$ cat src/rtl/mul_sequencer.sv
// ---------------------------------------------------------------------------
// mul_sequencer
// Multiplies two 32-bit operands by shift-and-add, borrowing a shared ALU
// for every add and every shift. The product is the low 32 bits, so the
// result is the same whether the operands are read as signed or unsigned.
//
// Each iteration takes two ALU slots:
//   ADD : acc   <= acc + (mplr[0] ? mcand : 0)
//   SHL : mcand <= mcand << 1, mplr <= mplr >> 1
// The loop ends once no set bits of the multiplier remain, or after 32
// iterations.
//
// state | meaning
// ------+------------------------------------------------------------
// IDLE  | waiting for start; ALU outputs parked
// ADD   | requesting ALU add of the partial product into acc
// SHL   | requesting ALU shift of mcand; shift mplr, count iteration
// DONE  | one-cycle done pulse; result loaded from acc
//
// Ports
//   clk, rst_n            clock, async active-low reset
//   start, flush          begin an operation / abort it synchronously
//   op_a, op_b            multiplicand / multiplier, sampled with start
//   busy, done, result    status, completion pulse, product (low 32 bits)
//   alu_req, alu_gnt      shared ALU request / grant
//   alu_op1/op2/ctrl      ALU operands and operation
//   alu_out               combinational ALU result
// ---------------------------------------------------------------------------
module mul_sequencer (
    input  logic        clk,
    input  logic        rst_n,
    input  logic        start,
    input  logic        flush,
    input  logic [31:0] op_a,
    input  logic [31:0] op_b,
    output logic        busy,
    output logic        done,
    output logic [31:0] result,
    output logic        alu_req,
    input  logic        alu_gnt,
    output logic [31:0] alu_op1,
    output logic [31:0] alu_op2,
    output logic [3:0]  alu_ctrl,
    input  logic [31:0] alu_out
);

    // ALU operation encodings shared with the datapath ALU
    localparam logic [3:0] ALU_SLL = 4'd0;
    localparam logic [3:0] ALU_ADD = 4'd3;

    localparam logic [1:0] S_IDLE = 2'd0;
    localparam logic [1:0] S_ADD  = 2'd1;
    localparam logic [1:0] S_SHL  = 2'd2;
    localparam logic [1:0] S_DONE = 2'd3;

    logic [1:0]  state_q,  state_d;
    logic [31:0] acc_q,    acc_d;
    logic [31:0] mcand_q,  mcand_d;
    logic [31:0] mplr_q,   mplr_d;
    logic [4:0]  cnt_q,    cnt_d;
    logic [31:0] result_q, result_d;

    always_comb begin
        state_d  = state_q;
        acc_d    = acc_q;
        mcand_d  = mcand_q;
        mplr_d   = mplr_q;
        cnt_d    = cnt_q;
        result_d = result_q;

        alu_req  = 1'b0;
        alu_op1  = 32'd0;
        alu_op2  = 32'd0;
        alu_ctrl = ALU_ADD;

        case (state_q)
            S_IDLE: begin
                if (start) begin
                    acc_d = 32'd0;
                    if (op_b != 32'd0) begin
                        mcand_d = op_a;
                        mplr_d  = op_b;
                        cnt_d   = 5'd0;
                        state_d = S_ADD;
                    end else begin
                        state_d = S_DONE;
                    end
                end
            end
            S_ADD: begin
                alu_req  = 1'b1;
                alu_ctrl = ALU_ADD;
                alu_op1  = acc_q;
                alu_op2  = mplr_q[0] ? mcand_q : 32'd0;
                if (alu_gnt) begin
                    acc_d   = alu_out;
                    state_d = S_SHL;
                end
            end
            S_SHL: begin
                alu_req  = 1'b1;
                alu_ctrl = ALU_SLL;
                alu_op1  = mcand_q;
                alu_op2  = 32'd1;
                if (alu_gnt) begin
                    mcand_d = alu_out;
                    mplr_d  = mplr_q >> 1;
                    cnt_d   = cnt_q + 5'd1;
                    // Decided on the pre-shift multiplier: nothing left above bit 0
                    if (cnt_q == 5'd31 || mplr_q[31:1] == 31'd0) begin
                        state_d = S_DONE;
                    end else begin
                        state_d = S_ADD;
                    end
                end
            end
            default: begin
                result_d = acc_q;
                state_d  = S_IDLE;
            end
        endcase

        // Abort wins over start and grant; work in flight is dropped untouched
        if (flush) begin
            state_d  = S_IDLE;
            acc_d    = acc_q;
            mcand_d  = mcand_q;
            mplr_d   = mplr_q;
            cnt_d    = cnt_q;
            result_d = result_q;
        end
    end

    always_ff @(posedge clk or negedge rst_n) begin
        if (!rst_n) begin
            state_q  <= S_IDLE;
            acc_q    <= 32'd0;
            mcand_q  <= 32'd0;
            mplr_q   <= 32'd0;
            cnt_q    <= 5'd0;
            result_q <= 32'd0;
        end else begin
            state_q  <= state_d;
            acc_q    <= acc_d;
            mcand_q  <= mcand_d;
            mplr_q   <= mplr_d;
            cnt_q    <= cnt_d;
            result_q <= result_d;
        end
    end

    assign busy   = (state_q != S_IDLE);
    assign done   = (state_q == S_DONE);
    assign result = result_q;

endmodule

$ cat config.mk
export PLATFORM = ihp-sg13g2
export DESIGN_NAME = mul_sequencer
export DESIGN_NICKNAME = d
export VERILOG_FILES = /design/src/rtl/mul_sequencer.sv
export SDC_FILE = /design/constraint.sdc
export NUM_CORES = 1
export LEC_CHECK = 0
export ABC_CLOCK_PERIOD_IN_PS = 2300
export BUFFER_PORTS_ARGS = -buffer_cell sg13g2_buf_2
export CORE_MARGIN = 20
export CORE_UTILIZATION = 57
export CTS_CLUSTER_DIAMETER = 120
export DETAILED_ROUTE_END_ITERATION = 16
export GPL_TIMING_DRIVEN = 0
export PLACE_DENSITY = 0.87
export SYNTH_ARGS = -nofsm -noshare
export SYNTH_HDL_FRONTEND = slang
export SYNTH_SLANG_ARGS = --single-unit
export TNS_END_PERCENT = 100
$ cat constraint.sdc
create_clock -name clk -period 2.3 [get_ports clk]
set_input_delay 0.23 -clock clk [delete_from_list [all_inputs] [get_ports clk]]
set_output_delay 0.23 -clock clk [all_outputs]
set_load 0.05 [all_outputs]
Word-level counts from Yosys, hierarchy flattened
Index checks and enable logic that the tools add are counted.
{"block": "totals", "ff_bits": 135, "input_bits": 101}
{"block": "op_classes", "n_reduce_logical": 13, "addsub": 1, "muxes": 26, "eq_ne": 11, "bitwise_logic": 2}
{"op": "32-bit one-hot mux with 2 select lines", "n": 5}
{"op": "32-bit 2-to-1 mux", "n": 8}
{"op": "32-bit nonzero test", "n": 1}
{"op": "31-bit zero test", "n": 1}
{"op": "5-bit 2-to-1 mux", "n": 3}
{"op": "2-bit 2-to-1 mux", "n": 7}
{"op": "5-bit one-hot mux with 2 select lines", "n": 1}
{"op": "3-bit inequality test, second input constant", "n": 3}
{"op": "2-bit inequality test, second input constant", "n": 4}
{"op": "2-bit one-hot mux with 3 select lines", "n": 1}
{"op": "2-bit nonzero test", "n": 3}
{"op": "5-bit by 1-bit adder with 5-bit output, second input constant", "n": 1}
{"op": "5-bit equality test, second input constant", "n": 1}
{"op": "5-bit AND reduction", "n": 1}
{"op": "2-bit equality test, second input constant", "n": 2}
{"op": "4-bit AND reduction", "n": 1}
{"op": "3-bit AND reduction", "n": 1}
{"op": "3-bit OR reduction", "n": 1}
{"op": "2-bit by 1-bit equality test with 1-bit output, second input constant", "n": 1}
{"op": "2-bit zero test", "n": 1}
{"op": "1-bit NOT", "n": 2}
{"op": "2-bit AND reduction", "n": 1}
{"op": "2-bit OR reduction", "n": 1}
{"op": "1-bit logical OR", "n": 1}
{"op": "1-bit 2-to-1 mux", "n": 1}

Logic depth before layout (Yosys ltp)
Gate-level depths: netlist (run 1).
{"block": "logic_depth", "ltp_word": 6, "depth_mapped": 8, "depth_no_buf": 6}

Least setup slack after synthesis (run 1)
Ideal clock, no wire load.
{"block": "synth_path", "path_kind": "reg2reg", "startpoint": "reg state_q[0]", "endpoint": "reg cnt_q[0]", "arrival_time_ns": 1.251, "path_buffers": 4, "stages_incl_launch_ff": 9, "t_required_ns": 2.182, "path_slack_ns": 0.931, "setup_ns": 0.118, "period_less_slack_ns": 1.369, "cell_sequence": "dfrbpq_1 buf_4 or2_1 buf_1 nor4_2 nor2b_2 buf_8 buf_16 mux2_1"}
{"block": "synth_via", "elab_chain_cells": 3, "word_cells_on_any_way": 8}
{"element": "start: declaration", "line": "56", "text": "logic [1:0] state_q, state_d;"}
{"element": "start signal: assignment", "line": "143", "text": "state_q <= state_d;"}
{"element": "2-bit equality test or 2-bit zero test (tied branches)", "line": "76", "text": "case (state_q)"}
{"element": "2-bit inequality test (no source line) or 2-bit nonzero test (tied branches)"}
{"element": "5-bit AND reduction (no source line)"}
{"element": "end signal: assignment", "line": "147", "text": "cnt_q <= cnt_d;"}
{"element": "end: declaration", "line": "60", "text": "logic [4:0] cnt_q, cnt_d;"}
Several ways; a longest one is shown, not always the timed one.
A chain may end at the register's enable or synchronous reset.

Final worst setup path (run 1)
{"block": "layout_path", "startpoint": "reg state_q[1]", "endpoint": "out alu_op1[20]"}
{"block": "layout_via", "elab_chain_cells": 2, "word_cells_on_any_way": 3}
{"element": "2-bit equality test or 2-bit by 1-bit equality test with 1-bit output (tied branches)", "line": "76"}
{"element": "32-bit one-hot mux with 2 select lines (*)", "line": "76"}
{"element": "end: declaration", "line": "41", "text": "output logic [31:0] alu_op1,"}
Mark *: on every way between the ends. The rest lies on a longest branch, timed or not.

==> flow_metrics.tcl, run 1 <==
set metrics [dict create \
    port_buffers 201 \
    root_buffer "buf_8" \
    vdd_drop_max_v 0.007134 \
    synth_top_cell_area_share_pct 54.28 \
    synth_cell_types 28 \
    via_count 5697 \
    path_max_fanout 8 \
    antenna_found_initial 0 \
    grt_pass1_vias 5918 \
    drc 0 \
    synth_largest_area_cell "dfrbpq_1" \
    die_w_um 186.2 \
    worst_pin_slew_ps 373.0 \
    combinationalPowerShare_pct 17.4 \
    dp_hpwl_um 23810 \
    rsz0062_at_grt "no" \
    arrival_ps 1890 \
    fin_setup_tns_ps 0 \
    maxCapViolations 0 \
    clkTransAtPathRegs_ps 20 \
    status "finished with violations" \
    pwr-share-seq_pct 48.3 \
    critical_path.endpoint_type "output port" \
    nets 986 \
    drive_above_1_share_pct 30.79 \
    cts_setup_buffers 0 \
    max_slew_margin_pct 85.13 \
    critPathKind "reg2out" \
    clock_sinks 135 \
    ant_nets 0 \
    grt_pass1_wl_um 46800 \
    areaGrowthSynthToFinish_pct 31.46 \
    finalCriticalPeriod_ps 2124 \
    fin_skew_ps 10.07 \
    drtPass1Iterations 5 \
    holdCritPathClass "in2reg" \
    io_pins 204 \
    num_rows 37 \
    die_h_um 186.2 \
    seq_area_um2 6613 \
    start_kind "flip-flop" \
    required_ps 2070 \
    drt_wl_total_um 31900 \
    grt_max_degree 17 \
    ys_warn_count 1 \
    synth.yosys.seq_area_share_pct 54.28 \
    core_um2 20410 \
    cts_buffer_depth 3 \
    hold_viol_final 0 \
    whs_ps 50.44 \
    overflow 0 \
    finalWeightedCongestion 0.5447 \
    numCtsBuffers 49 \
    fillers 767 \
    hp-start "alu_out[3]" \
    via_per_inst 6.401 \
    clk_latency_ps 370 \
    drtIter0Drc 442 \
    metal3_length_um 13970 \
    setup_viol 0 \
    synth_area_um2 12190 \
    utilization_pct 78.50 \
    timing.rr.start "state_q[1]" \
    dr_wl_metal4_um 1282 \
    fanout_violations 1 \
    syn_avg_cell_area_um2 21.31 \
    synth_seq_cells 135 \
    syn_inst 572 \
    initial_core_util_pct 59.72 \
    power_density_nw_per_um2 537.1 \
    p_sw_mw 1.999 \
    synthTopCellsByArea "dfrbpq_1, mux2_1, a22oi_1" \
    tritoncts "done" \
    drt-metal2-wl_um 16580 \
    switching_share_pct 23.23 \
    synth_ff_type "dfrbpq_1" \
    period_share_pct 92.36 \
    diodes 0 \
    htree_levels 5 \
    grt_use_total_pct 12.20 \
    fmax_mhz 470.8 \
    pwr-share-clk_pct 34.3 \
    taps 0 \
    slew_viol_final 0 \
    dieArea_um2 34680 \
    p_leak_nw 422.7 \
    multi_input_area_um2 4652 \
    startpoint "state_q[1]" \
    violations "max-fanout violations" \
    p_int_mw 6.605 \
    routedWlPerCell_um 35.85 \
]
[final cells by class]
cell class	instances	area share, %
clock buffers	49	9.388
multi-input cells	325	29.04
inverters	66	2.242
plain buffers	45	3.477
clock inverters	7	0.2378
repair buffers	261	14.25
flip-flops and latches	135	41.28
tie cells	2	0.09060
[synth_stat cells, types with 3 or more instances]
library cell and number:
mux2_1 163, dfrbpq_1 135, inv_1 66, a22oi_1 64
and2_1 37, buf_1 36, o21ai_1 13, nor4_1 10
buf_16 5, nor4_2 5, nand2_1 4, nand4_1 4
nor2_1 4, buf_4 3, nand2b_1 3, nand3b_1 3
[sequential cells by signal, summed over array words and instances (netlist names)]
register  count
mcand_q      32
cnt_q         5
state_q       2
acc_q        32
result       32
mplr_q       32
[critical path, stage by stage, from the launching register on]
cell	delay (ps)
dfrbpq_1	180
buf_4	90
buf_1	150
nor2b_1	180
buf_1	120
buf_2	140
buf_1	150
buf_2	170
a22oi_1	110
inv_1	60
buf_2	160
[routing by layer]
metal / GRT usage [%] / up-vias / part of all wire [%]
Metal4: 0.3004 / 4 / 4.0
Metal2: 31.23 / 2723 / 52
Metal1: - / 2769 / -
Metal3: 18.60 / 201 / 44
Metal5: 0.1027 / - / 0.23
[final timing paths]
| check | depth (start not counted) | end | slack, ps |
|---|---|---|---|
| min in group asynchronous | 3 | result[30] | 370 |
| max in group asynchronous | 5 | mcand_q[13] | 1320 |
| worst min-delay path | 3 | acc_q[3] | 50 |
| worst max-delay path | 10 | alu_op1[20] | 180 |
| worst max register to register | 11 | mcand_q[6] | 270 |
| worst min register to register | 1 | result[2] | 310 |
[metrics by stage]
step / setup WS (ps) / instance area, um2 / instances / total power, mW
detailed placement: 87.78 / 14450 / 833 / 5.635
CTS: 30.51 / 16000 / 890 / 8.595
global placement: 194.1 / 14020 / 774 / 5.545
floorplan: 930.7 / 12190 / 573 / 5.091
global route: 41.74 / 16020 / 890 / 8.854
finish: 175.8 / 16020 / 890 / 8.605
[placed cells by master, fill, tap and decap left out, types with 5 or more instances in the layout]
cell / netlist / routed
and2_1: 37 / 37
buf_8: 1 / 34
a22oi_1: 64 / 64
inv_1: 66 / 73
o21ai_1: 13 / 13
dfrbpq_1: 135 / 135
mux2_1: 163 / 163
buf_2: 0 / 210
buf_16: 5 / 21
buf_1: 36 / 86
nor4_1: 10 / 10
nor4_2: 5 / 5
[cells by family (layout without fill, tap and decap cells)]
| kind of cell | count (synthesis) | in the layout | synth area share, % |
|---|---|---|---|
| AO/OA/AOI/OAI | 79 | 79 | 6.845 |
| other | 1 | 2 | 0.05956 |
| AND/OR/NAND/NOR | 83 | 83 | 7.043 |
| flip-flops | 135 | 135 | 54.28 |
| buffers and inverters | 111 | 428 | 7.505 |
| multiplexers | 163 | 163 | 24.27 |
[power by group through the flow]
stage               Clock, mW  Sequential [mW]  Combinational, mW
floorplan                   0             4.24              0.849
detailed placement          0             4.17               1.47
finish                   2.95             4.16               1.50
global placement            0             4.15               1.39
global route             3.07             4.20               1.58
CTS                      2.95             4.15               1.49
[repair_timing]
item | 4_1_cts | 5_1_grt
resized for setup | 0 | 9
hold endpoints to repair | 1 | 0
hold buffers | 1 | 0
endpoints found under the setup margin | 0 | 56
No activity file was read; power rests on OpenSTA's default activity.
==> run 2, diff against run 1 <==
Settings changed: CELL_PAD_IN_SITES_DETAIL_PLACEMENT set to 2, CELL_PAD_IN_SITES_GLOBAL_PLACEMENT set to 2, CORE_UTILIZATION 57 to 39, PLACE_DENSITY 0.87 to not set, PLACE_DENSITY_LB_ADDON set to 0.1.
==> run 2 against run 1 <==
The run still ends with max-fanout violations unresolved. Utilization shrank 26 points. Die area rose by 36%. Register-to-register slack worse by 20 ps. Largest power group unchanged.
==> flow_metrics.tcl, run 2 (synthesis results as in run 1) <==
set metrics [dict create \
    grt_use_total_pct 9.947 \
    htree_levels 5 \
    path_buf_inv 7 \
    cts_buffer_depth 3 \
    clk_latency_ps 370 \
    critPathKind "reg2out" \
    routedWlPerCell_um 39.30 \
    dp_hpwl_um 27550 \
    initial_core_util_pct 39.79 \
    port_buffers 201 \
    finalWeightedCongestion 0.5905 \
    final_cell_mix "buf_2, mux2_1, dfrbpq_1, buf_1, inv_1" \
    tritoncts "done" \
    violations "max-fanout violations" \
    pwr-share-seq_pct 48.3 \
    clkTransAtPathRegs_ps 30 \
    taps 0 \
    pwr-share-clk_pct 34.2 \
    rsz0062_at_grt "no" \
    die_w_um 216.8 \
    antenna_found_initial 0 \
    io_pins 204 \
    drive_above_1_share_pct 30.79 \
    finalCriticalPeriod_ps 2143 \
    slowest_stage "buf_4" \
    dieArea_um2 46990 \
    cp_common_cell "buf_1" \
    p_sw_mw 2.010 \
    via_per_inst 6.173 \
    status "finished with violations" \
    power_density_nw_per_um2 537.5 \
    final_common_cell "buf_2" \
    slew_viol_final 0 \
    via_count 5494 \
    stdcell_area_um2 16040 \
    nets 986 \
    fanout_violations 1 \
    fmax_mhz 466.6 \
    numCtsBuffers 49 \
    vdd_drop_max_v 0.004030 \
    fin_skew_ps 6.846 \
    critical_path.endpoint_type "output port" \
    required_ps 2070 \
    clock_sinks 135 \
    start_kind "flip-flop" \
    setup_viol 0 \
    die_h_um 216.8 \
    ant_nets 0 \
    placed_area_um2 14450 \
    maxCapViolations 0 \
    core_um2 30630 \
    num_rows 46 \
    hp-start "alu_out[12]" \
    path_max_fanout 8 \
    worst_pin_slew_ps 381.1 \
    diodes 0 \
    max_stage_delay_ps 180 \
    cts_setup_buffers 0 \
    timing.rr.start "state_q[0]" \
    worstPathCellList "buf_4 -> buf_1 -> nor2b_1 -> buf_2 -> and2_1 -> buf_1 -> buf_1 -> buf_4 -> and2_1 -> buf_2" \
    grt_pass1_vias 6317 \
    drtIter0Drc 189 \
    holdCritPathClass "in2reg" \
    root_buffer "buf_8" \
    drt_wl_total_um 34980 \
    startpoint "state_q[0]" \
    fin_cells 890 \
    grt_max_degree 17 \
    combinationalPowerShare_pct 17.5 \
    critical-path-top-delay-family "buffers and inverters" \
    grt_pass1_wl_um 52180 \
    p_int_mw 6.609 \
    areaGrowthSynthToFinish_pct 31.59 \
    p_leak_nw 1020 \
    drtPass1Iterations 5 \
    drc 0 \
    arrival_ps 1910 \
    max_slew_margin_pct 84.80 \
    fillers 1836 \
    period_share_pct 93.18 \
    hold_viol_final 0 \
    switching_share_pct 23.32 \
    overflow 0 \
    numPlacedInstances 833 \
]
==> run 2: worst register-to-register path: stages (launching register included) <==
cell and delay (ps):
dfrbpq_1 170, buf_4 70, buf_1 140, or2_1 140, buf_1 110, nor4_2 340, nor2b_2 110, buf_8 110
buf_2 200, buf_16 130, buf_1 210, mux2_1 200
==> run 2: per-layer routing <==
metal / vias up / wire [um] / global-route usage (%)
Metal1: 2759 / - / -
Metal2: 2670 / 18930 / 25.01
Metal3: 65 / 15550 / 15.69
Metal5: - / 0 / 0
Metal4: 0 / 488 / 0.1215
==> run 2: path summary, 6_finish.rpt <==
| path | to | slack, ps | cells past startpoint |
|---|---|---|---|
| max in group asynchronous | acc_q[20] | 1110 | 6 |
| min in group asynchronous | mplr_q[7] | 420 | 3 |
| worst max-delay path | alu_op2[25] | 160 | 10 |
| worst max register to register | mcand_q[6] | 250 | 11 |
| worst min register to register | result[13] | 320 | 1 |
| worst min-delay path | acc_q[12] | 40 | 3 |
==> run 2: power by group through the flow <==
stage	Sequential (mW)	Clock [mW]	Combinational, mW
after floorplan	4.24	0	0.849
after global placement	4.16	0	1.43
after detailed placement	4.18	0	1.51
after CTS	4.16	2.96	1.52
after global routing	4.21	3.09	1.62
final	4.16	2.95	1.51
==> run 2: cell type report <==
class / instances / area [um2] / share of cell area, %
inverters: 66 / 359.3 / 2.240
repair buffers: 261 / 2299 / 14.33
multi-input cells: 325 / 4652 / 29.01
tie cells: 2 / 14.52 / 0.09051
clock buffers: 49 / 1504 / 9.379
plain buffers: 45 / 557.0 / 3.473
flip-flops and latches: 135 / 6613 / 41.24
clock inverters: 7 / 38.10 / 0.2376
==> run 2: what timing repair did <==
| action | in CTS | in global routing |
|---|---|---|
| pin swaps | 0 | 1 |
| hold buffers | 1 | 0 |
| endpoints found under the hold margin | 1 | 0 |
| setup endpoints to repair | 28 | 72 |
| gates resized for setup | 5 | 7 |
==> run 2: metrics by stage <==
stage	utilization (%)	power, mW	hold slack (ps)	setup TNS [ps]	setup WS (ps)
6_report	52.36	8.621	43.79	0	157.0
4_1_cts	52.28	8.651	18.23	0	8.605
3_5_place_dp	47.16	5.688	311.2	-159.0	-28.31
3_3_place_gp	45.76	5.590	297.9	0	102.9
5_1_grt	52.36	8.915	14.51	0	3.810
2_1_floorplan	-	5.091	278.9	0	930.7
==> run 3, diff against run 2 <==
Settings changed: PLACE_DENSITY set to 0.87, PLACE_DENSITY_LB_ADDON 0.1 to not set, SKIP_CTS_REPAIR_TIMING set to 1.
==> run 3 against run 2 <==
The flow still finishes with violations (max-fanout violations). Combinational power about the same. Clock skew decreased by 0.57 ps. Cell count rose by 0.22%. Setup slack got worse by 22 ps. Clock power hardly changed. Count of clock-buffer cells in the layout stayed put. Critical path type unchanged. Largest cell class unchanged.
==> flow_metrics.tcl, run 3 (synthesis results as in run 1) <==
set metrics [dict create \
    clock_sinks 135 \
    setup_viol 0 \
    period_share_pct 94.11 \
    startpoint "state_q[0]" \
    grt_busiest_layer "Metal2" \
    grt_use_metal2_pct 26.67 \
    grt_max_degree 17 \
    path_max_fanout 8 \
    status "finished with violations" \
    path_buf_inv 7 \
    finalWeightedCongestion 0.5963 \
    drtIter0Drc 260 \
    htree_levels 5 \
    via_count 5609 \
    final_cell_mix "buf_2, mux2_1, dfrbpq_1, buf_1, inv_1" \
    metal3_usage_pct 15.95 \
    hold_viol_final 0 \
    numPlacedInstances 832 \
    core_um2 30630 \
    hp-start "alu_out[5]" \
    slew_viol_final 0 \
    grt_pass1_wl_um 53910 \
    critical-path-top-delay-family "buffers and inverters" \
    dieArea_um2 46990 \
    violations "max-fanout violations" \
    root_buffer "buf_8" \
    antenna_found_initial 0 \
    grt_pass1_vias 6264 \
    overflow 0 \
    fin_skew_ps 6.280 \
    port_buffers 201 \
    fanout_violations 1 \
    die_w_um 216.8 \
    die_h_um 216.8 \
    stdcell_area_um2 16050 \
    drc 0 \
    placed_area_um2 14440 \
    grt_use_total_pct 10.36 \
    p_leak_nw 1021 \
    taps 0 \
    max_stage_delay_ps 170 \
    tritoncts "done" \
    drive_above_1_share_pct 30.83 \
    nets 988 \
    clkTransAtPathRegs_ps 30 \
    cts_buffer_depth 3 \
    diodes 0 \
    arrival_ps 1930 \
    worstPathCellList "buf_4 -> buf_1 -> nor2b_1 -> buf_2 -> and2_1 -> buf_1 -> buf_1 -> buf_4 -> and2_1 -> buf_2" \
    use_metal4_pct 0.01869 \
    critPathKind "reg2out" \
    slowest_stage "dfrbpq_1" \
    finalCriticalPeriod_ps 2165 \
    drtPass1Iterations 4 \
    start_kind "flip-flop" \
    dp_hpwl_um 28940 \
    holdCritPathClass "in2reg" \
    ant_nets 0 \
    max_slew_margin_pct 87.06 \
    num_rows 46 \
    via_per_inst 6.288 \
    critical_path.endpoint_type "output port" \
    drt_wl_total_um 36960 \
    worst_pin_slew_ps 324.4 \
    vdd_drop_max_v 0.008677 \
    timing.rr.start "state_q[1]" \
    initial_core_util_pct 39.79 \
    maxCapViolations 0 \
    required_ps 2070 \
    areaGrowthSynthToFinish_pct 31.73 \
    fin_cells 892 \
    cp_common_cell "buf_1" \
    io_pins 204 \
    power_density_nw_per_um2 540.9 \
    routedWlPerCell_um 41.43 \
    clk_latency_ps 370 \
    numCtsBuffers 49 \
    rsz0062_at_grt "no" \
    final_common_cell "buf_2" \
    fmax_mhz 462.0 \
]
## run 3: final timing paths
kind                                to  slack, ps  cells past startpoint
setup / recovery           alu_op2[11]        140                     10
hold / removal                acc_q[5]         50                      3
setup reg to reg           mcand_q[29]        170                     11
hold reg to reg               cnt_q[4]        310                      2
max in group asynchronous   mcand_q[3]       1240                      5
min in group asynchronous   result[21]        300                      2
## run 3: where the power goes
part	internal [mW]	total [mW]	switching [mW]
clock	2.07	2.98	0.906
combinational	0.647	1.53	0.887
sequential	3.89	4.17	0.279
## run 3: worst register-to-register path: cells and delay by family, from the launching register on
kind                   cells  stage delay (ps)
flip-flops                 1              180
multiplexers               2              390
buffers and inverters      7             1180
AND/OR/NAND/NOR            2              260
## run 3: layout make-up
class                   instances  area [um2]
fillers                      1827       14580
flip-flops and latches        135        6613
multi-input cells             325        4652
repair buffers                263        2315
clock buffers                  49        1504
plain buffers                  45       557.0
inverters                      66       359.3
clock inverters                 7       38.10
tie cells                       2       14.52
## run 3: stage by stage
stage                     total power [mW]  hold WS (ps)  worst slack, ps  utilization [%]  TNS (ps)
after floorplan                      5.091         278.9            930.7                -         0
after global placement               5.577         292.6            126.4            45.76         0
after detailed placement             5.706         306.4           -186.4            47.14     -5137
after CTS                            8.699        -16.99           -121.9            52.17     -2546
after global routing                 8.956         29.86            3.716            52.41         0
final                                8.684         47.84            135.4            52.41         0
## run 3: metal layers
metal | up-vias | routed length [um]
Metal3 | 75 | 16190
Metal5 | - | 0
Metal4 | 0 | 457
Metal2 | 2767 | 20310
Metal1 | 2767 | -
